==> src/rtl/elastic_config_pkg.sv <==
// Shared types for the PE configuration loader: packed context-word layout, loader states
// and the raw-word unpack helper.
package elastic_config_pkg;

  localparam int INPUT_NUM_BIT_LENGTH    = 3;
  localparam int NEIGHBOR_PE_NUM         = 4;
  localparam int OPERATION_BIT_LENGTH    = 4;
  localparam int DATA_WIDTH              = 32;
  localparam int DEFAULT_CONTEXT_SIZE    = 8;
  localparam int CONTEXT_SIZE_BIT_LENGTH = $clog2(DEFAULT_CONTEXT_SIZE);
  localparam int CFG_WORD_WIDTH          = 2 * INPUT_NUM_BIT_LENGTH + NEIGHBOR_PE_NUM
                                         + OPERATION_BIT_LENGTH + DATA_WIDTH;

  // Declared MSB first so that in1 occupies the least significant bits of the memory word.
  typedef struct packed {
    logic [DATA_WIDTH-1:0]           const_data;
    logic [OPERATION_BIT_LENGTH-1:0] op;
    logic [NEIGHBOR_PE_NUM-1:0]      output_mask;
    logic [INPUT_NUM_BIT_LENGTH-1:0] in2;
    logic [INPUT_NUM_BIT_LENGTH-1:0] in1;
  } ElasticConfigWord;

  typedef enum logic [1:0] {ST_IDLE, ST_LOAD, ST_DRAIN, ST_START} loader_state_e;

  function automatic ElasticConfigWord unpack_config_word(input logic [CFG_WORD_WIDTH-1:0] raw);
    return ElasticConfigWord'(raw);
  endfunction

endpackage

==> src/rtl/elastic_config_checksum.sv <==
// XOR accumulator over configuration words; clear takes priority over enable.
module elastic_config_checksum #(
  parameter int WIDTH = 46
) (
  input  logic             clk,
  input  logic             reset,
  input  logic             i_clear,
  input  logic             i_enable,
  input  logic [WIDTH-1:0] i_data,
  output logic [WIDTH-1:0] o_sum
);

  logic [WIDTH-1:0] r_sum;

  always_ff @(posedge clk) begin
    if (reset || i_clear) begin
      r_sum <= '0;
    end else if (i_enable) begin
      r_sum <= r_sum ^ i_data;
    end
  end

  assign o_sum = r_sum;

endmodule

==> src/rtl/elastic_config_loader.sv <==
// Streams packed context words from config memory into the PE array, then pulses start_exec.
// Optional XOR integrity check over the streamed words: ELASTIC_CONFIG_LOADER_CHECKSUM_EN.
module elastic_config_loader
  import elastic_config_pkg::*;
#(
  parameter int PE_NUM         = 16,
  parameter int CONTEXT_SIZE   = DEFAULT_CONTEXT_SIZE,
  parameter int CFG_ADDR_WIDTH = 16,
  localparam int CTX_W         = (CONTEXT_SIZE > 1) ? $clog2(CONTEXT_SIZE) : 1
) (
  input  logic                            clk,
  input  logic                            reset,
  input  logic                            load_start,
  input  logic [CFG_ADDR_WIDTH-1:0]       load_base_address,
  input  logic [CTX_W-1:0]                load_context_max_id,
  output logic                            load_busy,
  output logic                            load_done,
  output logic                            cfg_mem_read,
  output logic [CFG_ADDR_WIDTH-1:0]       cfg_mem_address,
  input  logic [CFG_WORD_WIDTH-1:0]       cfg_mem_data,
  output logic [PE_NUM-1:0]               config_pe_write,
  output logic [CTX_W-1:0]                config_index,
  output logic [INPUT_NUM_BIT_LENGTH-1:0] config_input_PE_index_1,
  output logic [INPUT_NUM_BIT_LENGTH-1:0] config_input_PE_index_2,
  output logic [NEIGHBOR_PE_NUM-1:0]      config_output_PE_index,
  output logic [OPERATION_BIT_LENGTH-1:0] config_op,
  output logic [DATA_WIDTH-1:0]           config_const_data,
  output logic                            start_exec,
  output logic [CTX_W-1:0]                mapping_context_max_id
`ifdef ELASTIC_CONFIG_LOADER_CHECKSUM_EN
  ,
  input  logic [CFG_WORD_WIDTH-1:0]       load_expected_checksum,
  output logic                            load_error
`endif
);

  localparam int PE_W = (PE_NUM > 1) ? $clog2(PE_NUM) : 1;
  localparam logic [CTX_W-1:0] CTX_LAST = CTX_W'(CONTEXT_SIZE - 1);
  localparam logic [PE_W-1:0]  PE_LAST  = PE_W'(PE_NUM - 1);

  loader_state_e    r_state;
  logic [CTX_W-1:0] r_max_id;
  logic [CTX_W-1:0] r_ctx;
  logic [PE_W-1:0]  r_pe;
  logic             r_read_d;
  logic [CTX_W-1:0] r_ctx_d;
  logic [PE_W-1:0]  r_pe_d;

  logic             w_accept;
  logic             w_last_read;
  logic             w_finish;
  logic             w_sum_ok;
  logic [CTX_W-1:0] w_max_clamped;
  ElasticConfigWord w_word;

  assign w_accept      = (r_state == ST_IDLE) && load_start;
  assign w_last_read   = (r_pe == PE_LAST) && (r_ctx == r_max_id);
  // The last write is on the outputs once no read is left in the return stage.
  assign w_finish      = (r_state == ST_DRAIN) && !r_read_d;
  assign w_max_clamped = (load_context_max_id > CTX_LAST) ? CTX_LAST : load_context_max_id;
  assign w_word        = unpack_config_word(cfg_mem_data);

`ifdef ELASTIC_CONFIG_LOADER_CHECKSUM_EN
  logic [CFG_WORD_WIDTH-1:0] r_expected;
  logic [CFG_WORD_WIDTH-1:0] w_sum;

  elastic_config_checksum #(.WIDTH(CFG_WORD_WIDTH)) u_checksum (
    .clk      (clk),
    .reset    (reset),
    .i_clear  (w_accept),
    .i_enable (r_read_d),
    .i_data   (cfg_mem_data),
    .o_sum    (w_sum)
  );

  assign w_sum_ok = (w_sum == r_expected);

  always_ff @(posedge clk) begin
    if (reset) begin
      r_expected <= '0;
      load_error <= 1'b0;
    end else if (w_accept) begin
      r_expected <= load_expected_checksum;
      load_error <= 1'b0;
    end else if (w_finish) begin
      load_error <= !w_sum_ok;
    end
  end
`else
  assign w_sum_ok = 1'b1;
`endif

  // NOTE: reset is sampled on the clock edge, and every state element uses non-blocking
  // assignment so all registers see the same pre-edge values.
  always_ff @(posedge clk) begin
    if (reset) begin
      r_state                 <= ST_IDLE;
      r_max_id                <= '0;
      r_ctx                   <= '0;
      r_pe                    <= '0;
      r_read_d                <= 1'b0;
      r_ctx_d                 <= '0;
      r_pe_d                  <= '0;
      load_busy               <= 1'b0;
      load_done               <= 1'b0;
      cfg_mem_read            <= 1'b0;
      cfg_mem_address         <= '0;
      config_pe_write         <= '0;
      config_index            <= '0;
      config_input_PE_index_1 <= '0;
      config_input_PE_index_2 <= '0;
      config_output_PE_index  <= '0;
      config_op               <= '0;
      config_const_data       <= '0;
      start_exec              <= 1'b0;
      mapping_context_max_id  <= '0;
    end else begin
      // NOTE: pulses default low each cycle; only the branches below raise them.
      config_pe_write <= '0;
      start_exec      <= 1'b0;
      load_done       <= 1'b0;

      r_read_d <= cfg_mem_read;
      r_ctx_d  <= r_ctx;
      r_pe_d   <= r_pe;

      // Field outputs only change on a write, so they hold between writes.
      if (r_read_d) begin
        config_pe_write         <= PE_NUM'(1) << r_pe_d;
        config_index            <= r_ctx_d;
        config_input_PE_index_1 <= w_word.in1;
        config_input_PE_index_2 <= w_word.in2;
        config_output_PE_index  <= w_word.output_mask;
        config_op               <= w_word.op;
        config_const_data       <= w_word.const_data;
      end

      case (r_state)
        ST_IDLE: begin
          if (load_start) begin
            r_state         <= ST_LOAD;
            load_busy       <= 1'b1;
            cfg_mem_read    <= 1'b1;
            cfg_mem_address <= load_base_address;
            r_max_id        <= w_max_clamped;
            r_ctx           <= '0;
            r_pe            <= '0;
          end
        end
        ST_LOAD: begin
          if (w_last_read) begin
            cfg_mem_read <= 1'b0;
            r_state      <= ST_DRAIN;
          end else begin
            cfg_mem_address <= cfg_mem_address + CFG_ADDR_WIDTH'(1);
            if (r_ctx == r_max_id) begin
              r_ctx <= '0;
              r_pe  <= r_pe + PE_W'(1);
            end else begin
              r_ctx <= r_ctx + CTX_W'(1);
            end
          end
        end
        ST_DRAIN: begin
          if (w_finish) begin
            r_state   <= ST_START;
            load_done <= 1'b1;
            if (w_sum_ok) begin
              start_exec             <= 1'b1;
              mapping_context_max_id <= r_max_id;
            end
          end
        end
        ST_START: begin
          r_state   <= ST_IDLE;
          load_busy <= 1'b0;
        end
        default: r_state <= ST_IDLE;
      endcase
    end
  end

endmodule

==> config.mk <==
export PLATFORM = asap7
export DESIGN_NAME = elastic_config_loader
export DESIGN_NICKNAME = d
export VERILOG_FILES = /design/src/rtl/elastic_config_pkg.sv /design/src/rtl/elastic_config_checksum.sv /design/src/rtl/elastic_config_loader.sv
export SDC_FILE = /design/constraint.sdc
export NUM_CORES = 1
export LEC_CHECK = 0
export BUFFER_PORTS_ARGS = -buffer_cell BUFx2_ASAP7_75t_R
export CORE_MARGIN = 1.2
export CORE_UTILIZATION = 50
export CORNER = TC
export DETAILED_ROUTE_END_ITERATION = 10
export GPL_ROUTABILITY_DRIVEN = 0
export PLACE_DENSITY = 0.78
export SLEW_MARGIN = 20
export SYNTH_ARGS = -nofsm -noshare
export SYNTH_HDL_FRONTEND = slang
export SYNTH_SLANG_ARGS = --single-unit
==> constraint.sdc <==
# times in ps, capacitances in fF
create_clock -name clk -period 345 [get_ports clk]
set_input_delay 17.25 -clock clk [delete_from_list [all_inputs] [get_ports clk]]
set_output_delay 17.25 -clock clk [all_outputs]
set_load 10 [all_outputs]
==> impl_metrics.env, run 1 <==
export IMPL_worstPathCellList="OR4x1, OR4x1, AO21x1, BUFx3, AO21x1, AOI21x1"
export IMPL_hold_slack_ps=4.050
export IMPL_startpoint_type="flop"
export IMPL_grt_max_degree=100
export IMPL_final_core_util_pct=68.33
export IMPL_synth_cell_types=29
export IMPL_synth_compound_area_share_pct=20.53
export IMPL_place_ws_ps=39.26
export IMPL_yosys_area_share_simple_pct=20.92
export IMPL_stdcell_count=874
export IMPL_seq_power_share_pct=47.8
export IMPL_avgSynthCellArea_um2=0.1265
export IMPL_totalPowerFinal_mw=0.8973
export IMPL_grt_pass1_vias=5242
export IMPL_final_hold_viol_count=0
export IMPL_whs_path_depth=5
export IMPL_initialDrtViolationCount=142
export IMPL_status="finished clean"
export IMPL_endpoint_kind="flop"
export IMPL_portBuffers=155
export IMPL_dr_wl_m4_um=144
export IMPL_p_int_mw=0.5799
export IMPL_fmax_mhz=3225
export IMPL_core_area_um2=130.4
export IMPL_io_pins=156
export IMPL_numClockSinks=107
export IMPL_fp_row_count=42
export IMPL_peakVddDrop_mv=3.660
export IMPL_regToRegSetupSlack_ps=35
export IMPL_reg2reg_depth=6
export IMPL_die_h_um=13.99
export IMPL_r2r_end="cfg_mem_address[2]"
export IMPL_firstDrtPassIters=4
export IMPL_synthToLayoutAreaGrowth_pct=32.66
export IMPL_hold_buffers=113
export IMPL_power_leakage_nw=79.50
export IMPL_worst_slack_ps=34.92
export IMPL_crit_type="reg2reg"
export IMPL_crit_required_ps=397
export IMPL_drt_total_wl_mm=1.524
export IMPL_yosys_warnings=1
export IMPL_crit_slowest_cell="DFFHQNx1"
export IMPL_cap_viol_max_count=0
export IMPL_placed_cells=745
export IMPL_cp_max_fo=11
export IMPL_maxSlewViolCount=0
export IMPL_switching_share_pct=35.37
export IMPL_synth_main_ff_cell="DFFHQNx1"
export IMPL_die_area_um2=195.7
export IMPL_syn_num_nets=599
export IMPL_cts_tree="built"
export IMPL_synth_comb_area_leader="simple AND/OR/NAND/NOR gates"
export IMPL_crit_buf_inv=1
export IMPL_fin_crit_sh_pct=89.88
export IMPL_yosys_area_top_type="DFFHQNx1"
export IMPL_synth_seq_cells=107
export IMPL_die_w_um=13.99
export IMPL_worst_pin_slew_ps=190.2
export IMPL_wl_per_cell_um=1.744
export IMPL_power_switching_mw=0.3174
export IMPL_synthAdderAreaFrac_pct=0
export IMPL_timing_slew_headroom_pct=40.57
export IMPL_start_util_pct=51.51
export IMPL_globalRouteOverflowTotal=0
export IMPL_slowest_delay_ps=70
export IMPL_period_needed_ps=310.1
export IMPL_ant_nets=0
export IMPL_clk_latency_ps=67
export IMPL_avgViaCountPerCell=6.261
export IMPL_cts_setup_buffers=0
export IMPL_synth_xor_area_share_pct=1.194
export IMPL_power_density_mw_per_mm2=10070
export IMPL_ctsLongestPathBuffers=2
export IMPL_dpl_hpwl_mm=1.062
export IMPL_r2r_start="r_pe[0]"
export IMPL_power_frac_comb_pct=30.1
export IMPL_hp_class="in2reg"
export IMPL_wl_m2_um=564
export IMPL_synth_seq_area_share_pct=46.44
export IMPL_final_setup_viol_count=0
export IMPL_synthDominantCellAreaShare_pct=46.44
export IMPL_cts_root_buf="BUFx4"
export IMPL_numCtsBuffers=9
export IMPL_min_from="load_base_address[9]"
export IMPL_power_frac_clock_pct=22.1
export IMPL_syn_inst=531
export IMPL_crit_family="simple AND/OR/NAND/NOR gates"
export IMPL_clkTransAtPathRegs_ps=32
export IMPL_drc=0
export IMPL_cts_htree_levels=3
export IMPL_clock_skew_ps=4.591
export IMPL_rsz0062_at_grt="false"
export IMPL_async_reset_ff_share_pct=0
export IMPL_diodes=0
export IMPL_min_to="cfg_mem_address[9]"
export IMPL_m3WireLength_um=740
export IMPL_track_usage_pct=9.470
export IMPL_synth_common_cells="107 x DFFHQNx1, 104 x INVx1, 67 x NAND2x1"
export IMPL_setup_worst_path_start="r_pe[0]"
export IMPL_design_area_um2=89.13
export IMPL_layout_drive_gt1_share_pct=49.62
export IMPL_cp_arrival_ps=362
export IMPL_final_nets=853
export IMPL_num_vias=5472
export IMPL_yosysMostFrequentCell="DFFHQNx1"
export IMPL_fin_setup_tns_ps=0
export IMPL_grt_pass1_wl_mm=2.439
export IMPL_ys_top_cells_by_area="DFFHQNx1 46%, OA211x2 11%, NAND2x1 8.7%"
export IMPL_cts_resized=0
export IMPL_place_area_um2=79.18
export IMPL_syn_area_um2=67.19
## worst reg2reg max path: cells and delay by family (launching register included)
family	cells	stage delay, ps
and+or+nand+nor	2	97
AOI/OAI and AO/OA	3	90
buffers and inverters	1	39
DFF	1	70
## state kept, by name (all words and copies together) (netlist names)
register                 cells
config_pe_write             16
config_op                    4
cfg_mem_read                 1
config_output_PE_index       4
config_input_PE_index_1      3
config_const_data           32
r_pe                         4
r_ctx                        3
r_read_d                     1
r_max_id                     3
config_input_PE_index_2      3
r_pe_d                       4
load_busy                    1
config_index                 3
r_ctx_d                      3
start_exec                   1
mapping_context_max_id       3
cfg_mem_address             16
r_state                      2
## logic make-up (layout without fill, tap and decap cells)
kind of cell	count (synthesis)	count (layout)
AND/OR/NAND/NOR	156	156
flip-flops	107	107
XOR/XNOR	5	5
AO/OA/AOI/OAI	124	124
buffers and inverters	139	398
## metal layers
metal  global-route usage, %  share of wire [%]  up-vias
M1                         -                  -     2240
M2                     20.20                 37     2800
M3                     19.34                 49      345
M4                     3.051                9.4       87
M5                     3.572                4.9        0
M6                         0                  0        0
M7                         0                  0        -
## power by group through the flow
stage,clock network [mW],registers [mW],logic (mW)
after floorplan,0,0.439,0.205
after global placement,0,0.445,0.244
after detailed placement,0,0.445,0.246
after CTS,0.200,0.429,0.269
after global routing,0.210,0.431,0.280
final,0.198,0.429,0.270
## placed cells by master, fill, tap and decap left out, types with 10 or more instances in the layout
| master | instances |
|---|---|
| OR4x1 | 10 |
| BUFx2 | 268 |
| OA21x2 | 11 |
| DFFHQNx1 | 106 |
| OA211x2 | 62 |
| NOR2x1 | 24 |
| AND3x1 | 18 |
| INVx1 | 103 |
| AO21x1 | 27 |
| AND2x2 | 13 |
| NAND2x1 | 67 |
| OR3x1 | 11 |
## cell type report
| type | instances | area (µm²) |
|---|---|---|
| fillers | 619 | 41.31 |
| flip-flops and latches | 107 | 31.23 |
| multi-input cells | 285 | 28.65 |
| repair buffers | 278 | 20.53 |
| inverters | 104 | 4.564 |
| well taps | 84 | 2.449 |
| clock buffers | 10 | 1.123 |
| clock inverters | 6 | 0.5832 |
## worst max-delay path by stage
stage	end	slack [ps]	cells past startpoint
final	cfg_mem_address[2]	35	6
after global placement	cfg_mem_address[1]	41	6
after floorplan	cfg_mem_address[0]	56	6
after global routing	cfg_mem_address[13]	26	5
after detailed placement	cfg_mem_address[2]	39	6
after CTS	cfg_mem_address[1]	35	6
Note: power is estimated with default switching activity, not from simulation.
==> run 2, diff against run 1 <==
--- a/config.mk
+++ b/config.mk
@@ -5,13 +5,14 @@
 export SDC_FILE = /design/constraint.sdc
 export NUM_CORES = 1
 export LEC_CHECK = 0
+export ABC_AREA = 1
 export BUFFER_PORTS_ARGS = -buffer_cell BUFx2_ASAP7_75t_R
 export CORE_MARGIN = 1.2
 export CORE_UTILIZATION = 50
 export CORNER = TC
 export DETAILED_ROUTE_END_ITERATION = 10
 export GPL_ROUTABILITY_DRIVEN = 0
-export PLACE_DENSITY = 0.78
+export PLACE_DENSITY = 0.77
 export SLEW_MARGIN = 20
 export SYNTH_ARGS = -nofsm -noshare
 export SYNTH_HDL_FRONTEND = slang
==> run 2 against run 1 <==
Against the previous run: clock power increased by 26%; synthesized cell count increased by 10%; utilization decreased by 0.84 points; clock-buffer cell count increased by 1; synthesized area increased by 9.7%; worst hold slack got worse by 2.2 ps; cell count increased by 7.0%; largest power group unchanged; critical path type unchanged.
==> impl_metrics.env, run 2 <==
export IMPL_status="finished clean"
export IMPL_grt_max_degree=50
export IMPL_totalPowerFinal_mw=1.045
export IMPL_drt_total_wl_mm=1.680
export IMPL_syn_num_nets=652
export IMPL_firstDrtPassIters=4
export IMPL_yosys_area_share_simple_pct=19.03
export IMPL_globalRouteOverflowTotal=0
export IMPL_fmax_mhz=3302
export IMPL_final_hold_viol_count=0
export IMPL_wl_m2_um=616
export IMPL_largest_registers="config_const_data: 32 flops, cfg_mem_address: 16 flops, config_pe_write: 16 flops"
export IMPL_m3WireLength_um=833
export IMPL_fin_crit_sh_pct=87.79
export IMPL_synth_xor_area_share_pct=2.394
export IMPL_portBuffers=155
export IMPL_synth_comb_area_leader="compound AO/OA/AOI/OAI gates"
export IMPL_timing_slew_headroom_pct=51.01
export IMPL_grt_pass1_vias=5629
export IMPL_clock_skew_ps=5.068
export IMPL_synthToLayoutAreaGrowth_pct=31.59
export IMPL_r2r_start="r_pe[1]"
export IMPL_yosys_area_top_type="DFFHQNx1"
export IMPL_avgViaCountPerCell=6.282
export IMPL_dpl_hpwl_mm=1.129
export IMPL_cp_arrival_ps=359
export IMPL_period_needed_ps=302.9
export IMPL_final_nets=910
export IMPL_min_from="load_base_address[11]"
export IMPL_synthDominantCellAreaShare_pct=42.33
export IMPL_min_to="cfg_mem_address[11]"
export IMPL_syn_inst=584
export IMPL_die_area_um2=211.4
export IMPL_yosysMostFrequentCell="DFFHQNx1"
export IMPL_die_w_um=14.54
export IMPL_cts_setup_buffers=0
export IMPL_r2r_end="cfg_mem_address[8]"
export IMPL_crit_family="simple AND/OR/NAND/NOR gates"
export IMPL_startpoint_type="flop"
export IMPL_drc=0
export IMPL_ant_nets=0
export IMPL_maxSlewViolCount=0
export IMPL_synth_cell_types=30
export IMPL_endpoint_kind="flop"
export IMPL_fp_row_count=44
export IMPL_power_density_mw_per_mm2=10770
export IMPL_numClockSinks=107
export IMPL_worst_pin_slew_ps=156.8
export IMPL_worstPathCellList="NOR2x1, NAND2x1, OAI21x1, INVx1, NOR3x2, NOR2x1, NOR2x1"
export IMPL_dr_wl_m4_um=167
export IMPL_regMostFlops="config_const_data"
export IMPL_start_util_pct=51.29
export IMPL_layout_drive_gt1_share_pct=51.71
export IMPL_crit_path_frequent_cell="NOR2x1"
export IMPL_syn_area_um2=73.70
export IMPL_crit_buf_inv=1
export IMPL_rsz0062_at_grt="false"
export IMPL_fill_cells=664
export IMPL_crit_slowest_cell="DFFHQNx1"
export IMPL_grt_pass1_wl_mm=2.694
export IMPL_cts_root_buf="BUFx4"
export IMPL_reg2reg_depth=7
export IMPL_whs_path_depth=6
export IMPL_initialDrtViolationCount=116
export IMPL_slowest_delay_ps=71
export IMPL_track_usage_pct=9.825
export IMPL_synth_common_cells="107 x DFFHQNx1, 102 x INVx1, 97 x OA21x2"
export IMPL_synth_seq_cells=107
export IMPL_cp_max_fo=18
export IMPL_fin_setup_tns_ps=0
export IMPL_num_vias=5874
export IMPL_ctsLongestPathBuffers=2
export IMPL_cap_viol_max_count=0
export IMPL_synth_main_ff_cell="DFFHQNx1"
export IMPL_final_cell_mix="271 x BUFx2, 106 x DFFHQNx1, 100 x INVx1"
export IMPL_cts_htree_levels=3
export IMPL_hp_class="in2reg"
export IMPL_core_area_um2=143.7
export IMPL_avgSynthCellArea_um2=0.1262
export IMPL_cts_tree="built"
export IMPL_synth_compound_area_share_pct=25.64
export IMPL_peakVddDrop_mv=4.304
export IMPL_power_leakage_nw=85.50
export IMPL_numCtsBuffers=9
export IMPL_diodes=0
export IMPL_clk_latency_ps=68
export IMPL_largest_register_ffs=32
export IMPL_async_reset_ff_share_pct=0
export IMPL_yosys_warnings=1
export IMPL_crit_required_ps=401
export IMPL_ys_top_cells_by_area="DFFHQNx1 42%, OA21x2 13%, NOR2x1 6.5%"
export IMPL_wl_per_cell_um=1.797
export IMPL_regToRegSetupSlack_ps=42
export IMPL_cts_resized=0
export IMPL_final_setup_viol_count=0
export IMPL_clkTransAtPathRegs_ps=33
export IMPL_synthAdderAreaFrac_pct=0
export IMPL_layout_commonest_cell="BUFx2"
export IMPL_die_h_um=14.54
export IMPL_synth_seq_area_share_pct=42.33
export IMPL_io_pins=156
export IMPL_crit_type="reg2reg"
[run 2: cell types whose count changed in the layout (fill, tap and decap cells not counted), sizes merged, moves of 12 or more]
cell | before | now
AND4 | 4 | 16
AOI21 | 8 | 27
NAND2 | 67 | 40
NOR2 | 24 | 57
OA21 | 11 | 97
OA211 | 62 | 6
OAI21 | 2 | 27
[run 2: where the power goes]
part	internal, mW	total (mW)	leakage (nW)	switching (mW)
Clock	0.115	0.250	3.17	0.135
Sequential	0.413	0.435	23.8	0.0212
Combinational	0.127	0.360	58.5	0.233
[run 2: how the worst max path moves through the flow]
stage / from / endpoint / slack [ps] / cells past startpoint
2_1_floorplan: r_pe[1] / cfg_mem_address[3] / 67 / 8
3_3_place_gp: r_pe[1] / cfg_mem_address[8] / 49 / 7
3_5_place_dp: r_pe[1] / cfg_mem_address[10] / 44 / 7
4_1_cts: r_pe[1] / cfg_mem_address[10] / 43 / 7
5_1_grt: r_pe[0] / cfg_mem_address[11] / 30 / 7
6_report: r_pe[1] / cfg_mem_address[8] / 42 / 7
[run 2: per-stage QoR]
stage / hold slack (ps) / setup WS, ps / area, µm² / util [%] / instances
5_1_grt: 0.3017 / 29.87 / 96.99 / 67.49 / 935
4_1_cts: 0.3933 / 43.14 / 96.84 / 67.39 / 933
3_3_place_gp: 43.50 / 48.57 / 85.57 / 59.55 / 803
6_report: 1.880 / 42.12 / 96.99 / 67.49 / 935
2_1_floorplan: 24.34 / 66.87 / 73.70 / - / 584
3_5_place_dp: 43.74 / 44.08 / 85.57 / 59.55 / 803
[run 2: cell type report]
type	instances	area, µm²	share of cell area (%)
tap	88	2.566	2.646
sequential	107	31.22	32.19
clock inverter	5	1.166	1.203
inverter	109	4.928	5.081
clock buffer	11	1.793	1.849
multi-input combinational	334	34.69	35.76
timing repair buffer	281	20.63	21.27
[run 2: per-layer routing]
layer | vias to the layer above | track usage (%) | part of all wire, %
M1 | 2365 | - | -
M2 | 3046 | 21.48 | 37
M3 | 383 | 20.01 | 50
M4 | 80 | 2.750 | 9.9
M5 | 0 | 3.417 | 3.8
M6 | 0 | 0 | 0
M7 | - | 0 | 0
[run 2: logic make-up (layout without fill, tap and decap cells)]
group | after synthesis | in the layout
AO/OA/AOI/OAI | 178 | 178
AND/OR/NAND/NOR | 145 | 145
buffers and inverters | 143 | 406
flip-flops | 107 | 107
XOR/XNOR | 11 | 11
[run 2: worst reg2reg max path: stages (launching register included)]
cell and delay [ps]:
DFFHQNx1 71, NOR2x1 28, NAND2x1 22, OAI21x1 36, INVx1 29, NOR3x2 55
NOR2x1 36, NOR2x1 16
[run 2: repair_timing]
| action | CTS | global route |
|---|---|---|
| endpoints found under the hold margin | 61 | 2 |
| setup endpoints to repair | 0 | 0 |
| hold buffers | 114 | 2 |
